`config.mk`:
```
export PLATFORM = ihp-sg13g2
export DESIGN_NAME = id_loop_ctrl
export DESIGN_NICKNAME = d
export VERILOG_FILES = /design/src/rtl/id_loop_ctrl_pkg.sv /design/src/rtl/loop_stack.sv /design/src/rtl/id_loop_ctrl.sv
export SDC_FILE = /design/constraint.sdc
export NUM_CORES = 1
export LEC_CHECK = 0
export ABC_AREA = 0
export BUFFER_PORTS_ARGS = -buffer_cell sg13g2_buf_4
export CAP_MARGIN = 30
export CORE_ASPECT_RATIO = 1.4
export CORE_UTILIZATION = 52
export DETAILED_ROUTE_END_ITERATION = 16
export PLACE_DENSITY = 0.84
export SETUP_SLACK_MARGIN = 0.2
export SLEW_MARGIN = 30
export SYNTH_ARGS = -nofsm -noshare
export SYNTH_HDL_FRONTEND = slang
export SYNTH_SLANG_ARGS = --single-unit
```
`constraint.sdc`:
```
create_clock -name CLOCK_50 -period 1.5 [get_ports CLOCK_50]
set_clock_uncertainty 0.05 [all_clocks]
set_input_delay 0 -clock CLOCK_50 [delete_from_list [all_inputs] [get_ports CLOCK_50]]
set_output_delay 0 -clock CLOCK_50 [all_outputs]
set_load 0.02 [all_outputs]
```
`src/rtl/id_loop_ctrl_pkg.sv`:
```
// id_loop_ctrl_pkg
//   Opcode constants, instruction field positions and the loop-stack entry
//   type. These are shared by the decode-side loop controller and its loop
//   stack.
package id_loop_ctrl_pkg;

  localparam int unsigned LE_PC_W  = 16;
  localparam int unsigned LE_CNT_W = 8;

  // Instruction field positions
  localparam int unsigned OPC_HI = 31;
  localparam int unsigned OPC_LO = 27;
  localparam int unsigned TGT_HI = 15;
  localparam int unsigned TGT_LO = 0;
  localparam int unsigned CNT_HI = 23;
  localparam int unsigned CNT_LO = 16;

  localparam logic [4:0] OP_JMP     = 5'h1A;
  localparam logic [4:0] OP_LOOP    = 5'h12;
  localparam logic [4:0] OP_ENDLOOP = 5'h13;

  typedef struct packed {
    logic [LE_PC_W-1:0]  start;
    logic [LE_CNT_W-1:0] cnt;
  } loop_entry;

  function automatic logic [4:0] opcode_of(input logic [31:0] word);
    return word[OPC_HI:OPC_LO];
  endfunction

endpackage

```
`src/rtl/loop_stack.sv`:
```
// loop_stack
//   LIFO of LOOP_DEPTH loop_entry records. It holds the loop start address
//   and the number of iterations still to run for each nesting level.
//   Ports:
//     CLOCK_50, reset_n : clock and async active-low reset (clears all entries)
//     push, push_entry  : push a new entry (ignored when full)
//     pop               : drop the top entry (ignored when empty)
//     dec_top           : decrement the top entry's count
//     top               : current top entry ('0 when empty)
//     empty, full       : occupancy flags
//   The caller never asserts push and pop in the same cycle.
module loop_stack
  import id_loop_ctrl_pkg::*;
#(
  parameter int unsigned LOOP_DEPTH = 4
) (
  input  logic      CLOCK_50,
  input  logic      reset_n,
  input  logic      push,
  input  loop_entry push_entry,
  input  logic      pop,
  input  logic      dec_top,
  output loop_entry top,
  output logic      empty,
  output logic      full
);

  localparam int unsigned SP_W  = $clog2(LOOP_DEPTH + 1);
  localparam int unsigned IDX_W = (LOOP_DEPTH > 1) ? $clog2(LOOP_DEPTH) : 1;

  loop_entry       mem [LOOP_DEPTH];
  logic [SP_W-1:0] sp;
  logic [IDX_W-1:0] top_idx;
  logic [IDX_W-1:0] wr_idx;

  assign top_idx = IDX_W'(sp - 1'b1);
  assign wr_idx  = IDX_W'(sp);
  assign empty   = (sp == '0);
  assign full    = (sp == SP_W'(LOOP_DEPTH));
  assign top     = empty ? '0 : mem[top_idx];

  always_ff @(posedge CLOCK_50 or negedge reset_n) begin
    if (!reset_n) begin
      sp  <= '0;
      mem <= '{default: '0};
    end else if (push && !full) begin
      mem[wr_idx] <= push_entry;
      sp          <= sp + 1'b1;
    end else if (pop && !empty) begin
      sp <= sp - 1'b1;
    end else if (dec_top && !empty) begin
      mem[top_idx].cnt <= mem[top_idx].cnt - 1'b1;
    end
  end

endmodule

```
`src/rtl/id_loop_ctrl.sv`:
```
// id_loop_ctrl
//   Decode-side partner of the fetch stage. It resolves JMP, LOOP and
//   ENDLOOP locally with a hardware loop stack and redirects fetch. All
//   other instructions go to execute together with their PCs.
//   Ports:
//     CLOCK_50, reset_n : clock and async active-low reset
//     id_instr          : instruction word from fetch
//     fe_pc             : fetch PC; it belongs to the next id_instr word
//     ex_busy           : execute cannot accept this cycle
//     Stall             : freeze fetch (equal to ex_busy)
//     Loop, PC_in       : combinational fetch redirect and its target
//     ex_instr, ex_pc   : instruction and PC forwarded to execute
//     ex_valid          : ex_instr is a real instruction
//     loop_err          : sticky loop-stack overflow/underflow flag
module id_loop_ctrl
  import id_loop_ctrl_pkg::*;
#(
  parameter int unsigned LOOP_DEPTH = 4,
  parameter int unsigned CNT_W      = LE_CNT_W,
  parameter int unsigned PC_W       = LE_PC_W
) (
  input  logic            CLOCK_50,
  input  logic            reset_n,
  input  logic [31:0]     id_instr,
  input  logic [PC_W-1:0] fe_pc,
  input  logic            ex_busy,
  output logic            Stall,
  output logic            Loop,
  output logic [PC_W-1:0] PC_in,
  output logic [31:0]     ex_instr,
  output logic [PC_W-1:0] ex_pc,
  output logic            ex_valid,
  output logic            loop_err
);

  logic [PC_W-1:0]  id_pc;
  logic             sq;
  logic [4:0]       opcode;
  logic             is_jmp, is_loop, is_end, active;
  logic [CNT_W-1:0] loop_cnt;
  loop_entry        push_entry, st_top;
  logic             st_empty, st_full, push, pop, dec_top, err_set;

  assign opcode   = opcode_of(id_instr);
  assign is_jmp   = (opcode == OP_JMP);
  assign is_loop  = (opcode == OP_LOOP);
  assign is_end   = (opcode == OP_ENDLOOP);
  assign loop_cnt = id_instr[CNT_HI:CNT_LO];
  assign Stall    = ex_busy;
  // A word arriving right after a redirect is wrong-path and is never decoded.
  assign active   = !ex_busy && !sq;

  always_comb begin
    push_entry       = '0;
    push_entry.start = id_pc + 1'b1;
    push_entry.cnt   = (loop_cnt == '0) ? LE_CNT_W'(1) : loop_cnt;
  end

  // Gating with reset_n keeps Loop/PC_in at zero while reset is held,
  // whatever fetch presents on id_instr.
  always_comb begin
    Loop    = 1'b0;
    PC_in   = '0;
    push    = 1'b0;
    pop     = 1'b0;
    dec_top = 1'b0;
    err_set = 1'b0;
    if (reset_n && active) begin
      if (is_jmp) begin
        Loop  = 1'b1;
        PC_in = id_instr[TGT_HI:TGT_LO];
      end else if (is_loop) begin
        if (st_full) err_set = 1'b1;
        else         push    = 1'b1;
      end else if (is_end) begin
        if (st_empty) begin
          err_set = 1'b1;
        end else if (st_top.cnt > LE_CNT_W'(1)) begin
          Loop    = 1'b1;
          PC_in   = st_top.start;
          dec_top = 1'b1;
        end else begin
          pop = 1'b1;
        end
      end
    end
  end

  loop_stack #(
    .LOOP_DEPTH (LOOP_DEPTH)
  ) u_loop_stack (
    .CLOCK_50   (CLOCK_50),
    .reset_n    (reset_n),
    .push       (push),
    .push_entry (push_entry),
    .pop        (pop),
    .dec_top    (dec_top),
    .top        (st_top),
    .empty      (st_empty),
    .full       (st_full)
  );

  always_ff @(posedge CLOCK_50 or negedge reset_n) begin
    if (!reset_n) begin
      id_pc    <= '0;
      sq       <= 1'b0;
      ex_instr <= '0;
      ex_pc    <= '0;
      ex_valid <= 1'b0;
      loop_err <= 1'b0;
    end else if (!ex_busy) begin
      id_pc <= fe_pc;
      sq    <= Loop;
      if (err_set) loop_err <= 1'b1;
      if (sq || is_jmp || is_loop || is_end) begin
        ex_valid <= 1'b0;
      end else begin
        ex_instr <= id_instr;
        ex_pc    <= id_pc;
        ex_valid <= 1'b1;
      end
    end
  end

endmodule

```
==> results of run 1 <==
[final timing paths]
path | startpoint | endpoint | slack [ps]
min in group asynchronous | reset_n | id_pc[15]$_DFFE_PN0N_ | 120
worst min register to register | u_loop_stack.mem[56]$_DFFE_PN0P_ | u_loop_stack.mem[56]$_DFFE_PN0P_ | 240
worst max-delay path | u_loop_stack.sp[1]$_DFFE_PN0P_ | u_loop_stack.mem[77]$_DFFE_PN0P_ | -360
max in group asynchronous | reset_n | u_loop_stack.mem[30]$_DFFE_PN0P_ | 550
worst min-delay path | ex_busy | id_pc[3]$_DFFE_PN0N_ | 30
worst max register to register | u_loop_stack.sp[1]$_DFFE_PN0P_ | u_loop_stack.mem[77]$_DFFE_PN0P_ | -360
[metrics by stage]
step / power, uW / TNS (ps) / util (%)
floorplan: 9110 / -281 / -
global placement: 9940 / 0 / 62.4
detailed placement: 10000 / -1200 / 62.4
CTS: 15000 / -5180 / 74.6
global route: 15900 / -17730 / 77.2
finish: 15500 / -11480 / 77.2
[placed cells by master, fill, tap and decap left out, types with 13 or more instances in the layout]
cell type and count:
a22oi_1 28, buf_1 88, buf_2 41, mux2_1 78, o21ai_1 78, nor2_2 19, inv_1 27, buf_16 32
buf_8 66, nand2_1 76, dlygate4sd3_1 52, nand2_2 17, xor2_1 16, nand3_1 14, xnor2_1 13, dfrbpq_1 162
mux4_1 24, buf_4 128
[routing by layer]
layer   vias to the layer above  track usage, %
Metal5                        -               0
Metal4                        5            1.58
Metal3                      587            14.5
Metal2                     3643            34.2
Metal1                     3300               -
[sequential cells by signal, indices dropped and copies added (netlist names)]
| name | flops |
|---|---|
| loop_err | 1 |
| id_pc | 16 |
| u_loop_stack.mem | 96 |
| sq | 1 |
| u_loop_stack.sp | 3 |
| ex_pc | 16 |
| ex_valid | 1 |
| ex_instr | 32 |
[layout make-up]
class / instances / share of cell area (%)
sequential: 166 / 39.0
multi-input combinational: 447 / 27.9
timing repair buffer: 358 / 25.0
clock buffer: 49 / 7.21
inverter: 24 / 0.652
clock inverter: 6 / 0.157
[kinds of logic after synthesis]
| kind of cell | after synthesis | synth area share (%) |
|---|---|---|
| and+or+nand+nor | 179 | 10.4 |
| AOI/OAI and AO/OA | 136 | 9.12 |
| muxes | 103 | 16.3 |
| buffers and inverters | 74 | 4.77 |
| DFF | 166 | 56.5 |
| xor gates and xnor gates | 29 | 2.92 |
[where the power goes]
part | switching, uW | internal, uW
logic | 1710 | 2040
registers | 300 | 6730
clock network | 1530 | 3170
[repair_timing]
| action | CTS | global route |
|---|---|---|
| setup endpoints to repair | 117 | 152 |
| hold buffers | 52 | 1 |
| pin swaps | 29 | 50 |
| resized for setup | 98 | 83 |
| setup buffers | 29 | 23 |
| endpoints found under the hold margin | 81 | 1 |
[critical path, stage by stage, from the launching register on]
cell and delay, ps:
dfrbpq_2 250, buf_2 120, mux4_1 190, nor4_2 180, and2_2 160, nor2_2 60
buf_1 80, buf_2 80, buf_2 70, buf_2 70, o21ai_1 120, buf_8 130
mux2_1 170
==> out/results.ini, run 1 <==
[outcome]
status=finished, violations left
failed_checks=max-fanout violations, negative setup slack

[place]
dpl.hpwl_um=22300
placedCellCount=891
dpl-instance-area_um2=16900
post-place-ws_ps=-78.9
port_buffers=118
routabilityCongestion=0.497

[sta]
hold_violations=0
holdWs_ps=30.3
period_minus_slack_ps=1860
rsz0062_at_grt=yes
slew_headroom_pct=88.4
worst_pin_slew_ps=292
finalCritPeriodShare_pct=124
setup_ws_ps=-364
max_freq_mhz=536
timing.final.max_slew_violations=0
drv_fanout=1
setup_viol=61

[cts]
cts_tree=done
numCtsBuffers=49
cts_sinks=166
clk_latency_ps=370
h-tree-depth=5
cts_buffer_depth=3
cts_root_buffer=buf_8
cts.clk_slew.worst_paths_ps=30

[final_layout]
finalNonFillerCells=1050
fin_area_um2=20900
multi_input_area_um2=5820
nFillCells=890
areaGrowthSynthToFinish_pct=44.9
drive_above_1_share_pct=32.3
diodes=0
regArea_um2=8140
nets=1097

[floorplanning]
die-width_um=176
pin_count=119
core-area_um2=27000
tap_cells=0
die-area_um2=40700
die_h_um=232
start_util_pct=53.3
rows=51

[synthesis]
synth.top_cells.by_area=dfrbpq_1 57%, mux2_1 9.8%, mux4_1 6.4%
yosysUniqueCellTypes=32
synthFlopType=dfrbpq_1
synth_top_area_cell=dfrbpq_1
yosys_warnings=1
synthTopCellsByCount=166 x dfrbpq_1, 93 x nand2_1, 78 x mux2_1, 78 x o21ai_1, 30 x buf_1
syn_avg_cell_area_um2=21.0
syn_inst=687
synth.top_cell.area_share_pct=56.5
syn_nets=738
synth_seq_area_share_pct=56.5
ys_ff_latch=166
yosysMostFrequentCell=dfrbpq_1
synth_area_um2=14400

[worst_setup_path]
cp.required_ps=1700
crit_fanout=8
end_kind=register
cp-start-kind=register
path_class=reg2reg
crit_arrival_ps=2060
reg2reg_depth=12

[route]
routed_wirelength_um=39800
dr_total_vias=7535
wl_metal4_um=4830
metal3WireLength_um=13600
via_per_inst=7.18
dr.pass1.iters=5
wl_metal2_um=21200
drc=0
top_layer=Metal5
wl_per_cell_um=37.9
antenna_left=0
drtIter0Drc=739

[pwr]
leakagePower_uw=0.634
max-vdd-ir-drop_uv=12100
powerDensity_nw_per_um2=742

[hold_path]
min_path_type=in2reg
hold_depth=3

[run]
cap_violations=0

[global_routing]
grt_usage_pct=12.0
grt_pass1_vias=7115
grt_first_pass_wirelength_um=54700
grt_max_degree=17
antenna_found_initial=0
grt.overflow.total=0

No activity file was read; power rests on OpenSTA's default activity.
==> run 2: changes to the inputs <==
--- a/config.mk
+++ b/config.mk
@@ -12,8 +12,7 @@
 export CORE_UTILIZATION = 52
 export DETAILED_ROUTE_END_ITERATION = 16
 export PLACE_DENSITY = 0.84
-export SETUP_SLACK_MARGIN = 0.2
-export SLEW_MARGIN = 30
+export SLEW_MARGIN = 10
 export SYNTH_ARGS = -nofsm -noshare
 export SYNTH_HDL_FRONTEND = slang
 export SYNTH_SLANG_ARGS = --single-unit
==> out/results.ini, run 2 (same netlist as run 1, synthesis figures left out) <==
[final_layout]
largestRegisters=u_loop_stack.mem: 96 flops, ex_instr: 32 flops
regArea_um2=8140
final_cell_mix=164 x dfrbpq_1, 131 x buf_4, 101 x buf_1
nFillCells=1004
largest_register=u_loop_stack.mem
post-route-util_pct=72.5
areaGrowthSynthToFinish_pct=36.2
nets=1069
multi_input_area_um2=5660
layout_commonest_cell=dfrbpq_1
finalNonFillerCells=1022
diodes=0
largest_register_ffs=96
drive_above_1_share_pct=24.9

[worst_setup_path]
crit_fanout=6
cp_common_cell=buf_4
end_kind=primary output
cp_slowest_cell=mux4_1
crit_buf_inv=5
path_class=reg2out
cp-start-kind=register
path_cells=buf_2, mux4_1, nor3_2, and2_2, nor2_2, buf_4, buf_8, or2_1, buf_1, buf_4
crit_arrival_ps=1750
cp_top_family=simple AND/OR/NAND/NOR gates
cp.required_ps=1450
slowest_delay_ps=240

[route]
wl_per_cell_um=32.9
drc=0
drtIter0Drc=626
via_per_inst=6.74
metal3WireLength_um=11800
antenna_left=0
wl_metal2_um=18400
wl_metal4_um=3310
routed_wirelength_um=33600
dr_total_vias=6892
dr.pass1.iters=5

[global_routing]
grt_max_degree=17
antenna_found_initial=0
grt_usage_pct=10.8
grt_pass1_vias=6704
grt.overflow.total=0
grt_first_pass_wirelength_um=49600

[floorplanning]
pin_count=119
die-area_um2=40700
start_util_pct=53.3
core-area_um2=27000
die-width_um=176
die_h_um=232
tap_cells=0
rows=51

[sta]
worst_pin_slew_ps=282
rsz0062_at_grt=yes
timing.final.max_slew_violations=0
finalCritPeriodShare_pct=120
hold_violations=0
setup_tns_ps=-6870
slew_headroom_pct=88.8
drv_fanout=1
setup_viol=43
period_minus_slack_ps=1800
setup_ws_ps=-296
max_freq_mhz=557

[pwr]
max-vdd-ir-drop_uv=18300
p_sw_share_pct=21.9
p_int_uw=11800
pwr-share-seq_pct=46.3
power.share.clock_pct=30.7
p_switching_uw=3300
leakagePower_uw=0.668
comb_power_share_pct=23.0
powerDensity_nw_per_um2=770

[place]
post-place-ws_ps=-53.1
routabilityCongestion=0.511
dpl.hpwl_um=22100
port_buffers=118
placedCellCount=890

[cts]
cts_buffer_depth=3
cts_tree=done
clk_latency_ps=370
cts_sinks=166
numCtsBuffers=49
cts.clk_slew.worst_paths_ps=30
h-tree-depth=5
cts_root_buffer=buf_8

[outcome]
failed_checks=max-fanout violations, negative setup slack
status=finished, violations left

[hold_path]
min_path_type=in2async

[run]
cap_violations=0

## run 2: cell types whose count changed in the layout (fill, tap and decap cells not counted), sizes merged
cell	previous run	this run
buf	355	325
dlygate4sd3	52	53
dlygate4sd2	0	1
## run 2: through the flow
stage / total power [uW] / hold slack [ps] / cell area, um^2
global route: 15500 / 20.8 / 19600
global placement: 9950 / 123 / 16700
detailed placement: 10000 / 123 / 16700
CTS: 14800 / 12.9 / 19300
floorplan: 9110 / 41.4 / 14400
finish: 15100 / 28.1 / 19600
## run 2: power groups by stage
stage	sequential, uW	clock, uW	combinational [uW]
2_1_floorplan	7020	0	2090
3_3_place_gp	7000	0	2940
3_5_place_dp	7010	0	3010
4_1_cts	6980	4620	3230
5_1_grt	7030	4850	3660
6_report	6990	4630	3460
## run 2: timing repair
action | in CTS | in global routing
pin swaps | 15 | 35
endpoints found under the hold margin | 86 | 0
setup buffers | 11 | 23
resized for setup | 18 | 33
cloned | 0 | 0
endpoints found under the setup margin | 52 | 93
hold buffers | 54 | 0
## run 2: cell type report
class                      instances  share of cell area, %
sequential                       166                   41.5
multi-input combinational        447                   28.9
clock buffer                      49                   7.67
inverter                          24                  0.685
clock inverter                     6                  0.167
timing repair buffer             330                   21.1
## run 2: routing by layer
layer   up-vias  part of all wire [%]  track usage (%)
Metal5        -                  0.23                0
Metal4       11                   9.9             1.24
Metal3      422                    35             13.4
Metal2     3214                    55             30.6
Metal1     3245                     -                -
## run 2: path summary, 6_finish.rpt
path                                               endpoint                           start  cells after the start  slack, ps
max reg2reg                u_loop_stack.mem[75]$_DFFE_PN0P_  u_loop_stack.sp[1]$_DFFE_PN0P_                      9       -140
max in group asynchronous              id_pc[2]$_DFFE_PN0N_                         reset_n                      5        550
min in group CLOCK_50                  id_pc[1]$_DFFE_PN0N_                         ex_busy                      3         30
max                                                    Loop  u_loop_stack.sp[1]$_DFFE_PN0P_                     10       -300
min reg2reg                            ex_pc[7]$_DFFE_PN0P_            ex_pc[7]$_DFFE_PN0P_                      2        240
min                        u_loop_stack.mem[19]$_DFFE_PN0P_                         reset_n                      2         30
==> run 3: changes to the inputs <==
--- a/config.mk
+++ b/config.mk
@@ -11,7 +11,7 @@
 export CORE_ASPECT_RATIO = 1.4
 export CORE_UTILIZATION = 52
 export DETAILED_ROUTE_END_ITERATION = 16
-export PLACE_DENSITY = 0.84
+export PLACE_DENSITY = 0.81
 export SLEW_MARGIN = 10
 export SYNTH_ARGS = -nofsm -noshare
 export SYNTH_HDL_FRONTEND = slang
==> out/results.ini, run 3 (same netlist as run 1, synthesis figures left out) <==
[global_routing]
grt_usage_pct=11.0
metal2_usage_pct=31.1
metal3_usage_pct=13.5
grt_util_metal4_pct=1.29
busiest_layer=Metal2
grt_max_degree=17
grt_first_pass_wirelength_um=50600
grt.overflow.total=0
grt_pass1_vias=6865
antenna_found_initial=0

[sta]
holdWs_ps=17.6
timing.final.max_slew_violations=0
finalCritPeriodShare_pct=124
rsz0062_at_grt=yes
setup_ws_ps=-358
slew_headroom_pct=89.6
drv_fanout=1
hold_violations=0
max_freq_mhz=538
setup_viol=52
period_minus_slack_ps=1860
worst_pin_slew_ps=260

[cts]
cts_buffer_depth=3
cts_tree=done
cts.clk_slew.worst_paths_ps=30
numCtsBuffers=49
cts_root_buffer=buf_8
clk_latency_ps=370
h-tree-depth=5
cts_sinks=166

[worst_setup_path]
cp-startpoint=u_loop_stack.sp[0]$_DFFE_PN0P_
cp-start-kind=register
cp-endpoint=PC_in[4]
r2r_start=u_loop_stack.sp[0]$_DFFE_PN0P_
reg2reg_depth=11
crit_arrival_ps=1810
r2r-end=u_loop_stack.mem[6]$_DFFE_PN0P_
crit_fanout=5
path_class=reg2out
r2r_slack_ps=-340
end_kind=primary output
cp.required_ps=1450

[place]
routabilityCongestion=0.515
placedCellCount=888
dpl.hpwl_um=23400
post-place-ws_ps=-79.0
dpl-instance-area_um2=16900
port_buffers=118

[route]
via_per_inst=6.81
antenna_left=0
metal3WireLength_um=11900
wl_per_cell_um=33.2
dr.pass1.iters=4
wl_metal4_um=3280
drc=0
dr_total_vias=6963
wl_metal2_um=18800
routed_wirelength_um=33900
drtIter0Drc=597

[outcome]
failed_checks=max-fanout violations, negative setup slack
status=finished, violations left

[final_layout]
largest_register=u_loop_stack.mem
largest_register_ffs=96
diodes=0
nFillCells=974
nets=1069
drive_above_1_share_pct=25.0
largestRegisters=u_loop_stack.mem: 96 flops, ex_instr: 32 flops
fin_area_um2=19700
areaGrowthSynthToFinish_pct=37.2
final_cell_mix=163 x dfrbpq_1, 126 x buf_4, 98 x buf_1
layout_commonest_cell=dfrbpq_1
finalNonFillerCells=1022

[pwr]
power.share.clock_pct=30.3
comb_power_share_pct=23.7
p_int_uw=11900
p_sw_share_pct=21.8
totalPowerFinal_uw=15200
pwr-share-seq_pct=46.0
powerDensity_nw_per_um2=771
leakagePower_uw=0.671
p_switching_uw=3330
max-vdd-ir-drop_uv=10700

[hold_path]
min_path_type=in2async

[floorplanning]
die-width_um=176
pin_count=119
tap_cells=0
start_util_pct=53.3
core-area_um2=27000
die-area_um2=40700
die_h_um=232
rows=51

[run]
cap_violations=0

[run 3: cell types whose count changed in the layout (fill, tap and decap cells not counted), sizes merged]
| cell | before | now |
|---|---|---|
| buf | 325 | 327 |
| dlygate4sd2 | 1 | 0 |
| dlygate4sd3 | 53 | 52 |
[run 3: worst min path at each step]
stage                                    end  cells after the start    startpoint
finish                 ex_pc[11]$_DFFE_PN0P_                      2       reset_n
detailed placement                     Stall                      2       ex_busy
global route            id_pc[1]$_DFFE_PN0N_                      3       ex_busy
global placement    ex_instr[30]$_DFFE_PN0P_                      3  id_instr[30]
floorplan                              Stall                      1       ex_busy
CTS                     loop_err$_DFFE_PN0P_                      6       ex_busy
[run 3: routing by layer]
layer   up-vias  share of wire, %
Metal4        0               9.7
Metal2     3339                55
Metal1     3245                 -
Metal3      379                35
Metal5        -                 0
[run 3: critical path, cell delays in order, from the launching register on]
cell,delay [ps]
dfrbpq_2,200
buf_8,90
mux4_1,270
nor3_2,140
and2_2,160
nor2_2,60
buf_8,80
buf_16,70
buf_2,90
a22oi_1,90
inv_1,70
buf_4,100
[run 3: power groups by stage]
stage	clock network, uW	logic (uW)	registers [uW]
global placement	0	2980	7000
CTS	4610	3320	6990
global route	4820	3830	7050
floorplan	0	2090	7020
finish	4610	3620	7000
detailed placement	0	3070	7020
[run 3: area by class of cell]
| class | instances | area, um^2 | area share (%) |
|---|---|---|---|
| multi-input cells | 447 | 5630 | 28.5 |
| clock buffers | 49 | 1500 | 7.62 |
| inverters | 24 | 134 | 0.680 |
| repair buffers | 330 | 4300 | 21.8 |
| flip-flops and latches | 166 | 8140 | 41.2 |
| clock inverters | 6 | 32.7 | 0.165 |
[run 3: timing repair]
item                                   in CTS  in global routing
pin swaps                                  13                 32
endpoints found under the hold margin      87                  0
setup endpoints to repair                  52                 85
resized for setup                          22                 30
hold buffers                               52                  0
setup buffers                              14                 24
[run 3: stage by stage]
| stage | setup TNS, ps | utilization [%] |
|---|---|---|
| 2_1_floorplan | -283 | - |
| 3_3_place_gp | -355 | 62.4 |
| 3_5_place_dp | -1260 | 62.4 |
| 4_1_cts | -9200 | 72.0 |
| 5_1_grt | -16030 | 73.1 |
| 6_report | -11110 | 73.1 |
